===== src/rtl/fu_mem_pipe.sv =====
// Pipelined load functional unit: in-order circular queue of outstanding loads against a
// fixed-latency data memory, LB/LH/LW/LBU/LHU formatting, and ROB-age based flush.
module fu_mem_pipe #(
   parameter int DEPTH   = 4,
   parameter int MEM_LAT = 2,
   parameter int ROB_W   = 5,
   parameter int PREG_W  = 7
) (
   input  logic              clk,
   input  logic              reset,
   input  logic              issued,
   output logic              issue_ready,
   input  logic [2:0]        func3,
   input  logic [31:0]       imm,
   input  logic [31:0]       ps1_data,
   input  logic [ROB_W-1:0]  rob_index,
   input  logic [PREG_W-1:0] pd,
   input  logic [ROB_W-1:0]  curr_rob_tag,
   input  logic              mispredict,
   input  logic [ROB_W-1:0]  mispredict_tag,
   output logic              mem_req,
   output logic [31:0]       mem_addr,
   input  logic [31:0]       mem_rdata,
   output logic              out_valid,
   input  logic              out_ready,
   output logic [31:0]       out_data,
   output logic [ROB_W-1:0]  out_rob_index,
   output logic [PREG_W-1:0] out_pd,
   output logic              busy
);

   localparam int PTR_W = (DEPTH > 1) ? $clog2(DEPTH) : 1;
   localparam int CNT_W = PTR_W + 1;

   typedef logic [PTR_W-1:0]   ptr_t;
   typedef logic [CNT_W-1:0]   cnt_t;
   typedef logic [MEM_LAT-1:0] sr_t;

   // Slot control state (reset)
   logic [DEPTH-1:0] slot_valid;
   logic [DEPTH-1:0] slot_killed;
   logic [DEPTH-1:0] slot_dv;
   ptr_t             head, tail, resp;
   cnt_t             count;
   sr_t              req_sr;

   // Slot payload (not reset)
   logic [ROB_W-1:0]  rob_q  [DEPTH];
   logic [PREG_W-1:0] pd_q   [DEPTH];
   logic [2:0]        f3_q   [DEPTH];
   logic [1:0]        ea_q   [DEPTH];
   logic [31:0]       data_q [DEPTH];

   logic [31:0]      ea;
   logic             accept;
   logic             resp_hit;
   logic             head_ready;
   logic             drop;
   logic             dequeue;
   logic [DEPTH-1:0] kill_vec;

   // Wrap-around ROB window test: tag lies strictly after the branch and before the tail.
   function automatic logic is_younger(input logic [ROB_W-1:0] tag,
                                       input logic [ROB_W-1:0] br,
                                       input logic [ROB_W-1:0] rob_tail);
      logic [ROB_W-1:0] age;
      logic [ROB_W-1:0] range;
      age   = tag - br;
      range = rob_tail - br;
      return (age != '0) && (age < range);
   endfunction

   function automatic logic [31:0] load_format(input logic [31:0] word,
                                               input logic [2:0]  f3,
                                               input logic [1:0]  ea_lo);
      logic [7:0]  byte_v;
      logic [15:0] half_v;
      byte_v = 8'(word >> {ea_lo, 3'b000});
      half_v = 16'(word >> {ea_lo[1], 4'b0000});
      case (f3)
         3'b000:  return {{24{byte_v[7]}}, byte_v};
         3'b001:  return {{16{half_v[15]}}, half_v};
         3'b010:  return word;
         3'b100:  return {24'h0, byte_v};
         3'b101:  return {16'h0, half_v};
         default: return '0;
      endcase
   endfunction

   always_comb begin
      ea          = ps1_data + imm;
      issue_ready = reset && (count < cnt_t'(DEPTH));
      accept      = issued && issue_ready &&
                    !(mispredict && is_younger(rob_index, mispredict_tag, curr_rob_tag));
      mem_req     = accept;
      mem_addr    = {ea[31:2], 2'b00};
      resp_hit    = req_sr[MEM_LAT-1];
      busy        = (count != '0);
   end

   // NOTE: every variable assigned in always_comb gets a default first, so no latch is inferred.
   always_comb begin
      kill_vec = '0;
      for (int i = 0; i < DEPTH; i++)
         kill_vec[i] = mispredict && slot_valid[i] &&
                       is_younger(rob_q[i], mispredict_tag, curr_rob_tag);
   end

   always_comb begin
      head_ready    = slot_valid[head] && slot_dv[head];
      out_valid     = head_ready && !slot_killed[head] &&
                      !(mispredict && is_younger(rob_q[head], mispredict_tag, curr_rob_tag));
      drop          = head_ready && slot_killed[head];
      dequeue       = drop || (out_valid && out_ready);
      out_data      = out_valid ? data_q[head] : '0;
      out_rob_index = out_valid ? rob_q[head]  : '0;
      out_pd        = out_valid ? pd_q[head]   : '0;
   end

   // NOTE: sequential state uses non-blocking assignments so later statements see pre-edge values.
   always_ff @(posedge clk or negedge reset) begin
      if (!reset) begin
         slot_valid  <= '0;
         slot_killed <= '0;
         slot_dv     <= '0;
         head        <= '0;
         tail        <= '0;
         resp        <= '0;
         count       <= '0;
         req_sr      <= '0;
      end else begin
         slot_killed <= slot_killed | kill_vec;
         if (accept) begin
            slot_valid[tail]  <= 1'b1;
            slot_killed[tail] <= 1'b0;
            slot_dv[tail]     <= 1'b0;
            tail              <= tail + ptr_t'(1);
         end
         if (resp_hit) begin
            slot_dv[resp] <= 1'b1;
            resp          <= resp + ptr_t'(1);
         end
         if (dequeue) begin
            slot_valid[head]  <= 1'b0;
            slot_killed[head] <= 1'b0;
            slot_dv[head]     <= 1'b0;
            head              <= head + ptr_t'(1);
         end
         count  <= count + cnt_t'(accept) - cnt_t'(dequeue);
         req_sr <= sr_t'({req_sr, accept});
      end
   end

   // NOTE: payload storage is not reset; it is only ever observed behind a reset valid bit.
   always_ff @(posedge clk) begin
      if (accept) begin
         rob_q[tail] <= rob_index;
         pd_q[tail]  <= pd;
         f3_q[tail]  <= func3;
         ea_q[tail]  <= ea[1:0];
      end
      if (resp_hit)
         data_q[resp] <= load_format(mem_rdata, f3_q[resp], ea_q[resp]);
   end

endmodule


===== config.mk =====
export PLATFORM = asap7
export DESIGN_NAME = fu_mem_pipe
export DESIGN_NICKNAME = d
export VERILOG_FILES = /design/src/rtl/fu_mem_pipe.sv
export SDC_FILE = /design/constraint.sdc
export NUM_CORES = 1
export LEC_CHECK = 0
export ABC_AREA = 0
export BUFFER_PORTS_ARGS = -buffer_cell BUFx2_ASAP7_75t_R
export CAP_MARGIN = 20
export CORE_ASPECT_RATIO = 0.6
export CORE_MARGIN = 2.5
export CORE_UTILIZATION = 64
export CORNER = BC
export DETAILED_ROUTE_END_ITERATION = 10
export PLACE_DENSITY = 0.88
export SYNTH_ARGS = -nofsm -noshare
export SYNTH_HDL_FRONTEND = slang
export SYNTH_SLANG_ARGS = --single-unit

===== constraint.sdc =====
# times in ps, capacitances in fF
create_clock -name clk -period 670 [get_ports clk]
set_clock_uncertainty 5 [all_clocks]
set_input_delay 67 -clock clk [delete_from_list [all_inputs] [get_ports clk]]
set_output_delay 67 -clock clk [all_outputs]
set_load 1 [all_outputs]

== Yosys cells after proc, flatten, opt, wreduce, memory -nomap -nowiden ==
Memories as Yosys holds them, arrays and structs flattened.
Index checks and enable logic that the tools add are counted.
Word-level totals
  output and inout port bits: 80
  memory bits (writable): 196
  flip-flop bits (word level): 23
  input port bits: 126
  logic and storage cells: 122
  memories: 5
Memories
  data_q: depth 4, width 32, rd ports 1, clocked after Yosys merged registers in 0, wr ports 1, RTL line 52  | logic [31:0] data_q [DEPTH];
  pd_q: depth 4, width 7, rd ports 1, clocked after Yosys merged registers in 0, wr ports 1, RTL line 49  | logic [PREG_W-1:0] pd_q [DEPTH];
  rob_q: depth 4, width 5, rd ports 5, clocked after Yosys merged registers in 0, wr ports 1, RTL line 48  | logic [ROB_W-1:0] rob_q [DEPTH];
  f3_q: depth 4, width 3, rd ports 1, clocked after Yosys merged registers in 0, wr ports 1, RTL line 50  | logic [2:0] f3_q [DEPTH];
  ea_q: depth 4, width 2, rd ports 1, clocked after Yosys merged registers in 0, wr ports 1, RTL line 51  | logic [1:0] ea_q [DEPTH];
Cells by class
  reductions and logical operators: 39
  shift-type cells: 2
  bitwise operators: 10
  mux-type cells: 28
  $add $sub $neg: 13
  $lt $le $gt $ge: 13
  eq/ne operators: 4
Operators by type and width (count)
  32-bit case mux with 5 select lines: 1
  32-bit two-way mux: 2
  5-bit subtractor: 7
  32-bit adder: 1
  32-bit by 5-bit >> shifter with 16-bit output: 1
  32-bit by 5-bit >> shifter with 8-bit output: 1
  5-bit less-than comparator: 6
  5-bit nonzero test: 6
  4-bit two-way mux: 7
  1-bit logical AND: 27
  4-bit bitwise AND: 5
  4-bit bitwise OR: 3
  1-bit two-way mux: 10
  2-bit by 3-bit less-than comparator with 1-bit output (second input constant): 3
  4-bit NOT: 2
  7-bit two-way mux: 1
  2-bit by 1-bit adder with 2-bit output (second input constant): 3
  1-bit binary-select mux with 2-bit select: 3
  1-bit demux with 2-bit select: 3
  3-bit equality test (second input constant): 2
  2-bit by 1-bit greater-or-equal comparator with 1-bit output (second input constant): 3
  5-bit two-way mux: 1
  3-bit by 1-bit adder with 3-bit output: 1
  3-bit by 1-bit equality test with 1-bit output (second input constant): 1
  other kinds (7): 9

== Logic depth before layout (Yosys ltp) ==
Gate-level depths: netlist of run 1.
  depth in word-level cells: 11
  depth in mapped cells: 18
  depth with buffers taken out: 17

== Least setup slack after synthesis of run 1 ==
Ideal clock, no wire load.
  path type: reg2out
  start point: register head[1]
  end point: output out_pd[0]
  buffers on the path: 3
  path slack: 202.6 ps
  cell stages (with the launch flop): 15
  arrival time: 395.4 ps
  required time: 598.0 ps
  path through: DFFASRHQNx1 INVx1 OA211x2 BUFx3 OR3x1 FAx1 FAx1 MAJx2 AO21x1 AOI211x1 AOI21x1 AND3x1 BUFx6f BUFx12f OA21x2
Between the ends
  word-level cells in the longest chain between the ends: 8
  elaborated cells on any way between the ends: 19
  classes of those cells: add/sub: 1; order compare: 1; mux: 7; reduce/logical: 8; memory: 2
RTL lines
  start, declared: RTL line 43  | ptr_t head, tail, resp;
  start signal, assigned: RTL line 147  | head <= head + ptr_t'(1);
  memory read 4 x 5 bit
  5-bit subtractor: RTL line 68  | age = tag - br;
  5-bit less-than comparator / 5-bit nonzero test (equally long branches): RTL line 70  | return (age != '0) && (age < range);
  1-bit logical AND: RTL line 70
  1-bit logical AND: RTL line 112  | !(mispredict && is_younger(rob_q[head], mispredict_tag, curr_rob_tag));
  1-bit logical NOT: RTL line 112
  1-bit logical AND *: RTL line 111  | out_valid = head_ready && !slot_killed[head] &&
  via out_valid: RTL line 24  | output logic out_valid,
  7-bit two-way mux *: RTL line 117  | out_pd = out_valid ? pd_q[head] : '0;
  end, declared: RTL line 28  | output logic [PREG_W-1:0] out_pd,
The timed path passes the listed nets; every way through them passes the cells marked *. The select of a mux whose other input is x is not followed.

== Worst setup path in the final report of run 1 ==
  start point: register head[0]
  end point: output out_data[30]
Between the ends
  word-level cells in the longest chain between the ends: 8
  elaborated cells on any way between the ends: 19
  classes of those cells: add/sub: 1; order compare: 1; mux: 7; reduce/logical: 8; memory: 2
RTL lines
  memory read 4 x 5 bit
  5-bit subtractor: RTL line 68
  5-bit less-than comparator / 5-bit nonzero test (equally long branches): RTL line 70
  1-bit logical AND: RTL line 70
  1-bit logical AND: RTL line 112
  1-bit logical NOT: RTL line 112
  1-bit logical AND: RTL line 111
  32-bit two-way mux *: RTL line 115  | out_data = out_valid ? data_q[head] : '0;
  end, declared: RTL line 26  | output logic [31:0] out_data,
Mark *: on every way between the ends. The rest lies on a longest branch, timed or not. The select of a mux whose other input is x is not followed.

==> run_results.csv, run 1 <==
group,metric,value,unit
outcome,status,"finished, violations left",
outcome,violations,"negative setup slack",
critical_path,cp_cell_sequence,"BUFx3, BUFx10, OA211x2, NOR2x1, XOR2x2, XNOR2x2, AOI211x1, AOI21x1, AND3x2, BUFx6f, OA21x2, BUFx2",
synthesis,synth_top_area_share,27.43,%
worst_hold_path,min_path_type,"in2async",
cells_and_area,final_util,69.33,%
critical_path,slowest_delay,73,ps
routing,drc,0,
critical_path,critical_path.top_delay_family,"buffers and inverters",
synthesis,synth_cells,1670,
synthesis,yosysWarnings,1,
floorplan,start_util,65.17,%
power,switching_power,1.359,mW
place,dp_hpwl,3.566,mm
cells_and_area,diodes,0,
clocking,clkTransAtPathRegs,17,ps
routing,drt-m2-wl,1.738,mm
critical_path,arrival,612,ps
timing,min_period_over_period,102.1,%
grt,grt_pass1_wl,7.270,mm
critical_path,cp_max_fo,131,
routing,first_iter_violations,528,
timing,hold_viol,0,
critical_path,r2r-end,"count[2]",
power,p_int,2.218,mW
routing,wl_m4,716,um
synthesis,avgSynthCellArea,0.1248,um^2
clocking,cts_max_path_buffers,3,
routing,wl_per_cell,2.512,um
timing,slew_violations,0,
grt,grt_pass1_vias,13720,
place,gp_congestion,0.6132,
place,portBuffers,203,
floorplan,dieArea,536.9,um^2
cells_and_area,drive_above_1_share,47.04,%
routing,ant_nets,0,
timing,rsz0062_at_grt,"no",
floorplan,rows,51,
power,p_leak,142.9,nW
timing,fin_crit,683.9,ps
synthesis,async_reset_ff_share,10.50,%
power,p_comb_share,56.9,%
floorplan,core_area,319.7,um^2
routing,wl_m3,2.045,mm
routing,top_layer_used,"M5",
clocking,cts_buffers,12,
synthesis,synth_top_flop_cell,"DFFHQNx1",
synthesis,yosys.area.top_type,"DFFHQNx1",
routing,via_per_inst,8.112,
critical_path,r2r_cells,12,
critical_path,worstSetupPathType,"reg2out",
synthesis,ys_seq_area_share,31.61,%
critical_path,critical_path_buf_inv_count,4,
critical_path,endpoint_kind,"output pin",
power,peakVddDrop,4.470,mV
floorplan,die_w,28.29,um
clocking,cts_tree,"done",
grt,grt-ovfl-total,0,
timing,finalWorstSetupSlack,-13.92,ps
cells_and_area,area_delta_synth_final,6.382,%
timing,relSlewSlack,20.28,%
clocking,cts_sinks,219,
clocking,cts_root_buffer,"BUFx8",
routing,first_pass_iters,4,
floorplan,die-height,18.98,um
power,p_clk_share,9.9,%
routing,routed_wl,4.757,mm
synthesis,syn_area,208.4,um^2
clocking,cts_hold_buf,0,
cells_and_area,nets,1931,
critical_path,r2r-start,"head[0]",
power,swShare,37.98,%
synthesis,ys_seq_elements,219,
critical_path,startpoint_type,"flip-flop",
critical_path,cp_num_cells,12,
timing,setup_violations,24,
critical_path,rrSetupSlack,123,ps
synthesis,synth_cell_types,43,
floorplan,ios,206,
cells_and_area,fillers,1610,
critical_path,slowest_stage,"DFFASRHQNx1",
place,post-place-ws,84.10,ps
run,drv_cap,0,
critical_path,cp.required,598,ps
clocking,clock_latency,62,ps
clocking,cts_max_level,1,
power,power_density,16140,nW/um^2
grt,gr-usage-all-layers,10.19,%
grt,grt_max_degree,132,
power,power_frac_seq,33.2,%
timing,max_freq,1.462,GHz
timing,worst_pin_slew,255.1,ps
routing,via_count,15360,
synthesis,synth.top_cells.by_area,"DFFHQNx1, NAND2x1, OA21x2",
## cell type report
class | count | area, um^2 | area share, %
tie cells | 25 | 1.094 | 0.4933
flip-flops and latches | 219 | 65.87 | 29.72
clock buffers | 15 | 4.199 | 1.894
multi-input cells | 1156 | 124.3 | 56.09
inverters | 160 | 7.042 | 3.177
well taps | 102 | 2.974 | 1.342
repair buffers | 212 | 15.76 | 7.110
clock inverters | 5 | 0.3791 | 0.1710
## metal layers
metal / track usage, % / vias up
M2: 24.78 / 8166
M4: 3.398 / 170
M6: 0 / 0
M1: - / 5754
M3: 18.55 / 1274
M5: 3.127 / 0
M7: 0 / -
## layout by cell type, fill, tap and decap left out, types with 3 or more instances in the layout
cell,count
NAND2x1,307
OA21x2,252
BUFx2,203
DFFHQNx1,196
INVx1,157
OA211x2,114
AO21x1,86
AND2x2,71
XOR2x2,51
XNOR2x2,41
MAJx2,36
DFFASRHQNx1,23
TIEHIx1,23
AND3x1,20
FAx1,19
NOR2x1,18
OR3x1,17
OR2x2,16
AO221x1,12
AOI21x1,12
OAI21x1,10
BUFx16f,10
AO32x1,9
OR4x1,8
AOI22x1,8
AND4x1,7
AO222x2,7
BUFx3,7
AO31x2,6
OR5x1,4
OR3x2,4
INVx3,4
INVx2,3
AO211x2,3
AO22x1,3
AOI211x1,3
OA33x2,3
BUFx8,3
## power by group through the flow
| stage | clock network, mW | registers [mW] | logic [mW] |
|---|---|---|---|
| after floorplan | 0 | 1.16 | 1.84 |
| after global placement | 0 | 1.20 | 1.99 |
| after detailed placement | 0 | 1.20 | 2.01 |
| after CTS | 0.354 | 1.19 | 2.02 |
| after global routing | 0.366 | 1.20 | 2.11 |
| final | 0.354 | 1.19 | 2.04 |
## worst max-delay path by stage
stage | from | endpoint | slack (ps)
2_1_floorplan | head[1] | out_pd[0] | 203
3_3_place_gp | head[0] | out_data[29] | 93
3_5_place_dp | head[0] | out_data[30] | 84
4_1_cts | head[0] | out_data[30] | 17
5_1_grt | head[0] | out_data[28] | 11
6_report | head[0] | out_data[30] | -14
## synthesized netlist by cell type, drive strengths merged (4+ instances only)
cell	count
DFFHQN	196
BUF	133
FA	19
AOI22	8
OR2	16
XOR2	51
MAJ	36
AND3	21
XNOR2	43
OR5	4
OA21	252
AO222	7
AO21	86
NAND2	307
OA211	114
AO32	9
AO221	12
OR4	8
AOI21	12
OAI21	10
DFFASRHQN	23
INV	160
NOR2	18
AND4	7
OR3	21
AND2	71
AO31	6
## stage by stage
| stage | hold slack (ps) | total power [mW] | cells | instance area, um^2 | TNS, ps |
|---|---|---|---|---|---|
| 2_1_floorplan | 25.83 | 2.995 | 1693 | 209.4 | 0 |
| 4_1_cts | 10.49 | 3.559 | 1894 | 221.6 | 0 |
| 3_5_place_dp | 27.34 | 3.209 | 1874 | 217.0 | 0 |
| 3_3_place_gp | 26.93 | 3.187 | 1874 | 217.0 | 0 |
| 6_report | 8.833 | 3.577 | 1894 | 221.7 | -199.2 |
| 5_1_grt | 9.751 | 3.678 | 1894 | 221.7 | 0 |
## sequential cells by signal, indices dropped and copies added (netlist names)
| register | flops |
|---|---|
| head | 2 |
| req_sr | 2 |
| data_q | 128 |
| resp | 2 |
| f3_q | 12 |
| rob_q | 20 |
| tail | 2 |
| count | 3 |
| slot_dv | 4 |
| ea_q | 8 |
| slot_valid | 4 |
| slot_killed | 4 |
| pd_q | 28 |
## timing repair
item | in CTS | in global routing
setup buffers | 0 | 0
resized for setup | 0 | 3
endpoints found under the setup margin | 0 | 32
## cells by family after synthesis
family	Yosys count	synth area share (%)
adder cells (fa/ha/maj)	55	4.128
AND/OR/NAND/NOR	474	20.10
buffers and inverters	293	8.705
AO/OA/AOI/OAI	533	28.16
XOR/XNOR	94	7.249
flip-flops	219	31.61
other	2	0.04198
(Power assumes the default switching activity.)
==> run 2, diff against run 1 <==
--- a/config.mk
+++ b/config.mk
@@ -8,12 +8,12 @@
 export ABC_AREA = 0
 export BUFFER_PORTS_ARGS = -buffer_cell BUFx2_ASAP7_75t_R
 export CAP_MARGIN = 20
-export CORE_ASPECT_RATIO = 0.6
 export CORE_MARGIN = 2.5
 export CORE_UTILIZATION = 64
 export CORNER = BC
 export DETAILED_ROUTE_END_ITERATION = 10
 export PLACE_DENSITY = 0.88
+export RECOVER_POWER = 50
 export SYNTH_ARGS = -nofsm -noshare
 export SYNTH_HDL_FRONTEND = slang
 export SYNTH_SLANG_ARGS = --single-unit
==> run 2 against run 1 <==
The flow finishes with violations (max-capacitance violations, max-slew violations). Maximum frequency grew 6.0%. Worst setup slack gained 39 ps. Total power grew 0.98%. Combinational power is essentially flat. Routed wire length shrank 4.5%. Core utilization grew 0.77 points. Design area grew 1.3%. Final cell count grew 3.2%. Sequential power is essentially flat. Critical endpoint is now out_data[7].
==> run_results.csv, run 2 (synthesis gave the netlist of run 1 again) <==
group,metric,value,unit
outcome,status,"finished, violations left",
outcome,violations,"max-capacitance violations, max-slew violations",
timing,worst_pin_slew,484.1,ps
grt,grt-ovfl-total,0,
cells_and_area,ff_latch_area,65.87,um^2
routing,via_per_inst,7.784,
floorplan,ios,206,
timing,fin_crit,645.2,ps
worst_hold_path,whs_path_depth,2,
floorplan,dieArea,531.0,um^2
clocking,clock_latency,74,ps
grt,grt_pass1_vias,13510,
critical_path,r2r_cells,13,
timing,setup_violations,0,
clocking,clkTransAtPathRegs,13,ps
timing,relSlewSlack,-51.27,%
routing,ant_nets,0,
critical_path,worstSetupPathType,"reg2out",
critical_path,cp_max_fo,49,
cells_and_area,mostFrequentLayoutCell,"NAND2x1",
place,portBuffers,203,
place,dp_hpwl,3.359,mm
place,gp_congestion,0.5920,
timing,slew_violations,265,
cells_and_area,fillers,1686,
critical_path,rrSetupSlack,175,ps
cells_and_area,area_delta_synth_final,7.795,%
cells_and_area,drive_above_1_share,47.64,%
grt,grt_max_degree,143,
run,drv_cap,4,
power,peakVddDrop,5.084,mV
routing,first_pass_iters,4,
timing,setup_tns,0,ps
worst_hold_path,holdPathEnd,"rob_q[2][3]",
critical_path,arrival,573,ps
cells_and_area,largest_register_ffs,128,
floorplan,die-height,23.04,um
grt,gr-usage-all-layers,9.821,%
floorplan,start_util,65.02,%
power,power_density,16080,nW/um^2
clocking,cts_tree,"done",
clocking,cts_max_level,1,
cells_and_area,top_register,"data_q",
cells_and_area,layout_common_cells,"NAND2x1, OA21x2, BUFx2, DFFHQNx1, INVx1",
grt,grt_pass1_wl,6.968,mm
cells_and_area,multi_input_area,124.3,um^2
clocking,cts_resized,0,
timing,rsz0062_at_grt,"no",
critical_path,startpoint_type,"flip-flop",
clocking,cts_max_path_buffers,3,
clocking,cts_root_buffer,"BUFx4",
routing,first_iter_violations,415,
timing,max_freq,1.550,GHz
cells_and_area,instances_no_fill,1954,
timing,finalWorstSetupSlack,24.83,ps
clocking,cts_buffers,25,
cells_and_area,top_regs,"data_q (128), pd_q (28), rob_q (20)",
worst_hold_path,min_path_type,"in2reg",
place,place_inst,1905,
floorplan,rows,66,
routing,via_count,15210,
critical_path,cp.required,598,ps
critical_path,endpoint_kind,"output pin",
routing,wl_per_cell,2.325,um
floorplan,core_area,320.4,um^2
timing,min_period_over_period,96.29,%
place,post-place-ws,88.24,ps
timing,hold_viol,0,
floorplan,die_w,23.04,um
worst_hold_path,hp-start,"rob_index[3]",
cells_and_area,nets,1948,
clocking,cts_sinks,219,
cells_and_area,diodes,0,
power,p_leak,143.8,nW
routing,drc,0,
critical_path,r2r-start,"head[1]",
critical_path,r2r-end,"count[2]",
routing,routed_wl,4.544,mm
## run 2: cell type report
cell class / count / area share, %
Tie cell: 25 / 0.4869
Inverter: 160 / 3.135
Sequential cell: 219 / 29.33
Clock inverter: 3 / 0.1168
Clock buffer: 43 / 2.636
Timing Repair Buffer: 216 / 7.257
Multi-Input combinational cell: 1156 / 55.33
Tap cell: 132 / 1.714
## run 2: metrics by stage
step                power, mW  instance area (um^2)  hold WS (ps)  util (%)
floorplan               2.995                 209.4         25.83         -
CTS                     3.588                 224.2         5.099     69.97
finish                  3.612                 224.6         6.466     70.09
detailed placement      3.199                 218.0         26.25     68.02
global route            3.720                 224.6         2.382     70.09
global placement        3.175                 218.0         26.57     68.02
## run 2: per-layer routing
| metal | track usage, % | vias up | share of wire, % | wire (um) |
|---|---|---|---|---|
| M5 | 3.892 | 4 | 7.1 | 321 |
| M4 | 2.770 | 210 | 11 | 518 |
| M2 | 21.82 | 8179 | 35 | 1576 |
| M6 | 0 | 0 | 0 | 0 |
| M7 | 0 | - | 0 | 0 |
| M3 | 19.37 | 1016 | 47 | 2127 |
| M1 | - | 5800 | - | - |
## run 2: worst max path at each step
stage                     cells after the start               from  slack (ps)           end
after floorplan                              14            head[1]         203     out_pd[0]
after global routing                         13            head[1]           5   out_data[7]
final                                        13            head[1]          25   out_data[7]
after global placement                       12  mispredict_tag[1]          96   out_data[9]
after CTS                                    13            head[0]          23  out_data[10]
after detailed placement                     12  mispredict_tag[1]          88  out_data[10]
## run 2: power breakdown
group          switching, mW  leakage, nW  total (mW)  internal, mW
logic                  0.931          107        2.03          1.10
registers              0.236         32.0        1.19         0.949
clock network          0.178         5.03       0.394         0.216
total                   1.35          144        3.61          2.27
## run 2: worst max-delay path, stage by stage, from the launching register on
cell         delay (ps)
DFFASRHQNx1          67
INVx1                17
BUFx3                38
OA211x2              56
NOR2x1               13
FAx1                 61
AO222x2              33
AO21x1               19
AOI211x1             26
AOI21x1              23
AND3x1               52
BUFx6f               33
OA21x2               22
BUFx2                13
## run 2: repair_timing
item                                    in CTS  in global routing
setup buffers                                0                  1
hold buffers                                 1                  0
hold endpoints to repair                     6                  0
endpoints found under the setup margin       0                 20
==> run 3, diff against run 2 <==
==> config.mk (replaced) <==
export PLATFORM = asap7
export DESIGN_NAME = fu_mem_pipe
export DESIGN_NICKNAME = d
export VERILOG_FILES = /design/src/rtl/fu_mem_pipe.sv
export SDC_FILE = /design/constraint.sdc
export NUM_CORES = 1
export LEC_CHECK = 0
export ABC_AREA = 0
export BUFFER_PORTS_ARGS = -buffer_cell BUFx3_ASAP7_75t_R
export CAP_MARGIN = 20
export CORE_MARGIN = 2.5
export CORE_UTILIZATION = 30
export CORNER = BC
export DETAILED_ROUTE_END_ITERATION = 10
export RECOVER_POWER = 50
export SLEW_MARGIN = 40
export SYNTH_ARGS = -nofsm -noshare
export SYNTH_HDL_FRONTEND = slang
export SYNTH_SLANG_ARGS = --single-unit
==> run 3 against run 2 <==
The flow still finishes with violations (max-capacitance violations, max-slew violations). Total power grew 0.65%. Critical endpoint unchanged. Worst hold slack gained 10 ps. Maximum frequency grew 1.8%. Critical path type unchanged. Sequential share of layout area shrank 0.72 points. Combinational power grew 3%. Core utilization shrank 36 points. Global-route usage shrank 3.8 points. Routed wire length grew 14%. Non-clock buffer count grew 6. Sequential power is essentially flat. Clock power shrank 6.1%.
==> run_results.csv, run 3 (synthesis gave the netlist of run 1 again) <==
group,metric,value,unit
floorplan,ios,206,
timing,min_period_over_period,94.58,%
grt,grt_pass1_wl,7.607,mm
timing,holdWs,16.53,ps
timing,setup_violations,0,
cells_and_area,largest_register_ffs,128,
floorplan,core_area,681.6,um^2
critical_path,r2r-start,"head[1]",
grt,gr-usage-all-layers,5.998,%
timing,worst_pin_slew,467.4,ps
clocking,cts_resized,0,
routing,first_pass_iters,4,
timing,slew_violations,67,
critical_path,r2r_cells,14,
cells_and_area,fillers,3190,
cells_and_area,diodes,0,
routing,wl_per_cell,2.541,um
clocking,clock_latency,63,ps
cells_and_area,final_util,33.78,%
power,power_density,15790,nW/um^2
critical_path,endpoint_kind,"output pin",
worst_hold_path,holdPathEnd,"f3_q[1][2]",
place,dpl_cell_area,224.2,um^2
cells_and_area,nets,1942,
place,dp_hpwl,3.923,mm
clocking,cts_root_buffer,"BUFx8",
clocking,cts_tree,"done",
cells_and_area,drive_above_1_share,47.25,%
floorplan,dieArea,983.1,um^2
cells_and_area,mostFrequentLayoutCell,"NAND2x1",
critical_path,cp_max_fo,49,
timing,max_freq,1.578,GHz
cells_and_area,top_regs,"data_q (128), pd_q (28), rob_q (20)",
grt,grt_max_degree,87,
grt,grt_pass1_vias,13250,
routing,via_per_inst,7.435,
outcome,status,"finished, violations left",
critical_path,cp.required,598,ps
cells_and_area,top_register,"data_q",
cells_and_area,multi_input_area,124.4,um^2
power,p_leak,149.6,nW
place,portBuffers,203,
floorplan,start_util,30.57,%
place,post-place-ws,86.41,ps
floorplan,rows,96,
clocking,cts_max_level,1,
cells_and_area,layout_common_cells,"NAND2x1, OA21x2, DFFHQNx1, BUFx3, INVx1",
outcome,violations,"max-capacitance violations, max-slew violations",
routing,routed_wl,5.194,mm
critical_path,rrSetupSlack,189,ps
timing,rsz0062_at_grt,"no",
cells_and_area,final_area,230.3,um^2
cells_and_area,ff_latch_area,65.87,um^2
clocking,cts_max_path_buffers,3,
floorplan,die_w,31.35,um
timing,relSlewSlack,-46.05,%
clocking,cts_sinks,219,
floorplan,die-height,31.35,um
routing,ant_nets,0,
critical_path,worstSetupPathType,"reg2out",
power,power,3.636,mW
timing,finalWorstSetupSlack,36.31,ps
clocking,clkTransAtPathRegs,15,ps
worst_hold_path,whs_path_depth,2,
critical_path,arrival,562,ps
routing,via_count,15200,
place,place_inst,2014,
cells_and_area,instances_no_fill,2044,
critical_path,startpoint_type,"flip-flop",
power,peakVddDrop,5.548,mV
cells_and_area,area_delta_synth_final,10.52,%
worst_hold_path,hp-start,"func3[2]",
routing,drc,0,
critical_path,r2r-end,"count[2]",
run,drv_cap,1,
worst_hold_path,min_path_type,"in2reg",
timing,hold_viol,0,
timing,fin_crit,633.7,ps
place,gp_congestion,0.5669,
grt,grt-ovfl-total,0,
routing,first_iter_violations,322,
timing,setup_tns,0,ps
clocking,cts_buffers,13,
[run 3: cell types whose count changed in the layout (fill, tap and decap cells not counted), sizes merged]
cell,delta
BUF,-20
INV,+1
[run 3: worst max path at each step]
stage | slack [ps] | depth (start not counted) | startpoint | to
6_report | 36 | 14 | head[1] | out_data[7]
4_1_cts | 18 | 13 | head[1] | out_data[7]
3_3_place_gp | 94 | 13 | head[1] | out_data[7]
3_5_place_dp | 86 | 13 | head[1] | out_data[7]
5_1_grt | 19 | 14 | head[1] | out_data[7]
2_1_floorplan | 203 | 14 | head[1] | out_pd[0]
[run 3: power breakdown]
group	total, mW	internal, mW	switching, mW	leakage [nW]
registers	1.17	0.948	0.226	32.0
logic	2.09	1.13	0.959	113
clock network	0.370	0.189	0.181	4.72
total	3.64	2.27	1.37	150
[run 3: critical path, cell delays in order (launching register included)]
cell,delay (ps)
DFFASRHQNx1,56
INVx1,14
BUFx3,40
OA211x2,57
NOR2x1,14
FAx1,49
BUFx3,24
AO222x2,35
AO21x1,20
AOI211x1,23
AOI21x1,17
AND3x1,42
BUFx6f,30
OA21x2,29
BUFx3,13
[run 3: layout make-up]
cell class | instances | area share, %
tie | 25 | 0.4749
sequential | 219 | 28.61
multi-input combinational | 1156 | 54.02
tap | 241 | 3.052
timing repair buffer | 222 | 8.668
clock inverter | 4 | 0.1963
clock buffer | 17 | 1.925
inverter | 160 | 3.058
[run 3: routing by layer]
layer	GRT usage [%]	up-vias	part of all wire (%)	routed length, um
M2	13.37	8328	38	1975
M1	-	5775	-	-
M5	2.604	2	6.9	360
M7	0	-	0	0
M4	2.219	220	10	529
M3	11.22	872	45	2328
M6	0	0	0	0
[run 3: what timing repair did]
action / 4_1_cts / 5_1_grt
endpoints found under the setup margin: 0 / 19
hold buffers: 0 / 1
setup buffers: 0 / 5
hold endpoints to repair: 0 / 1
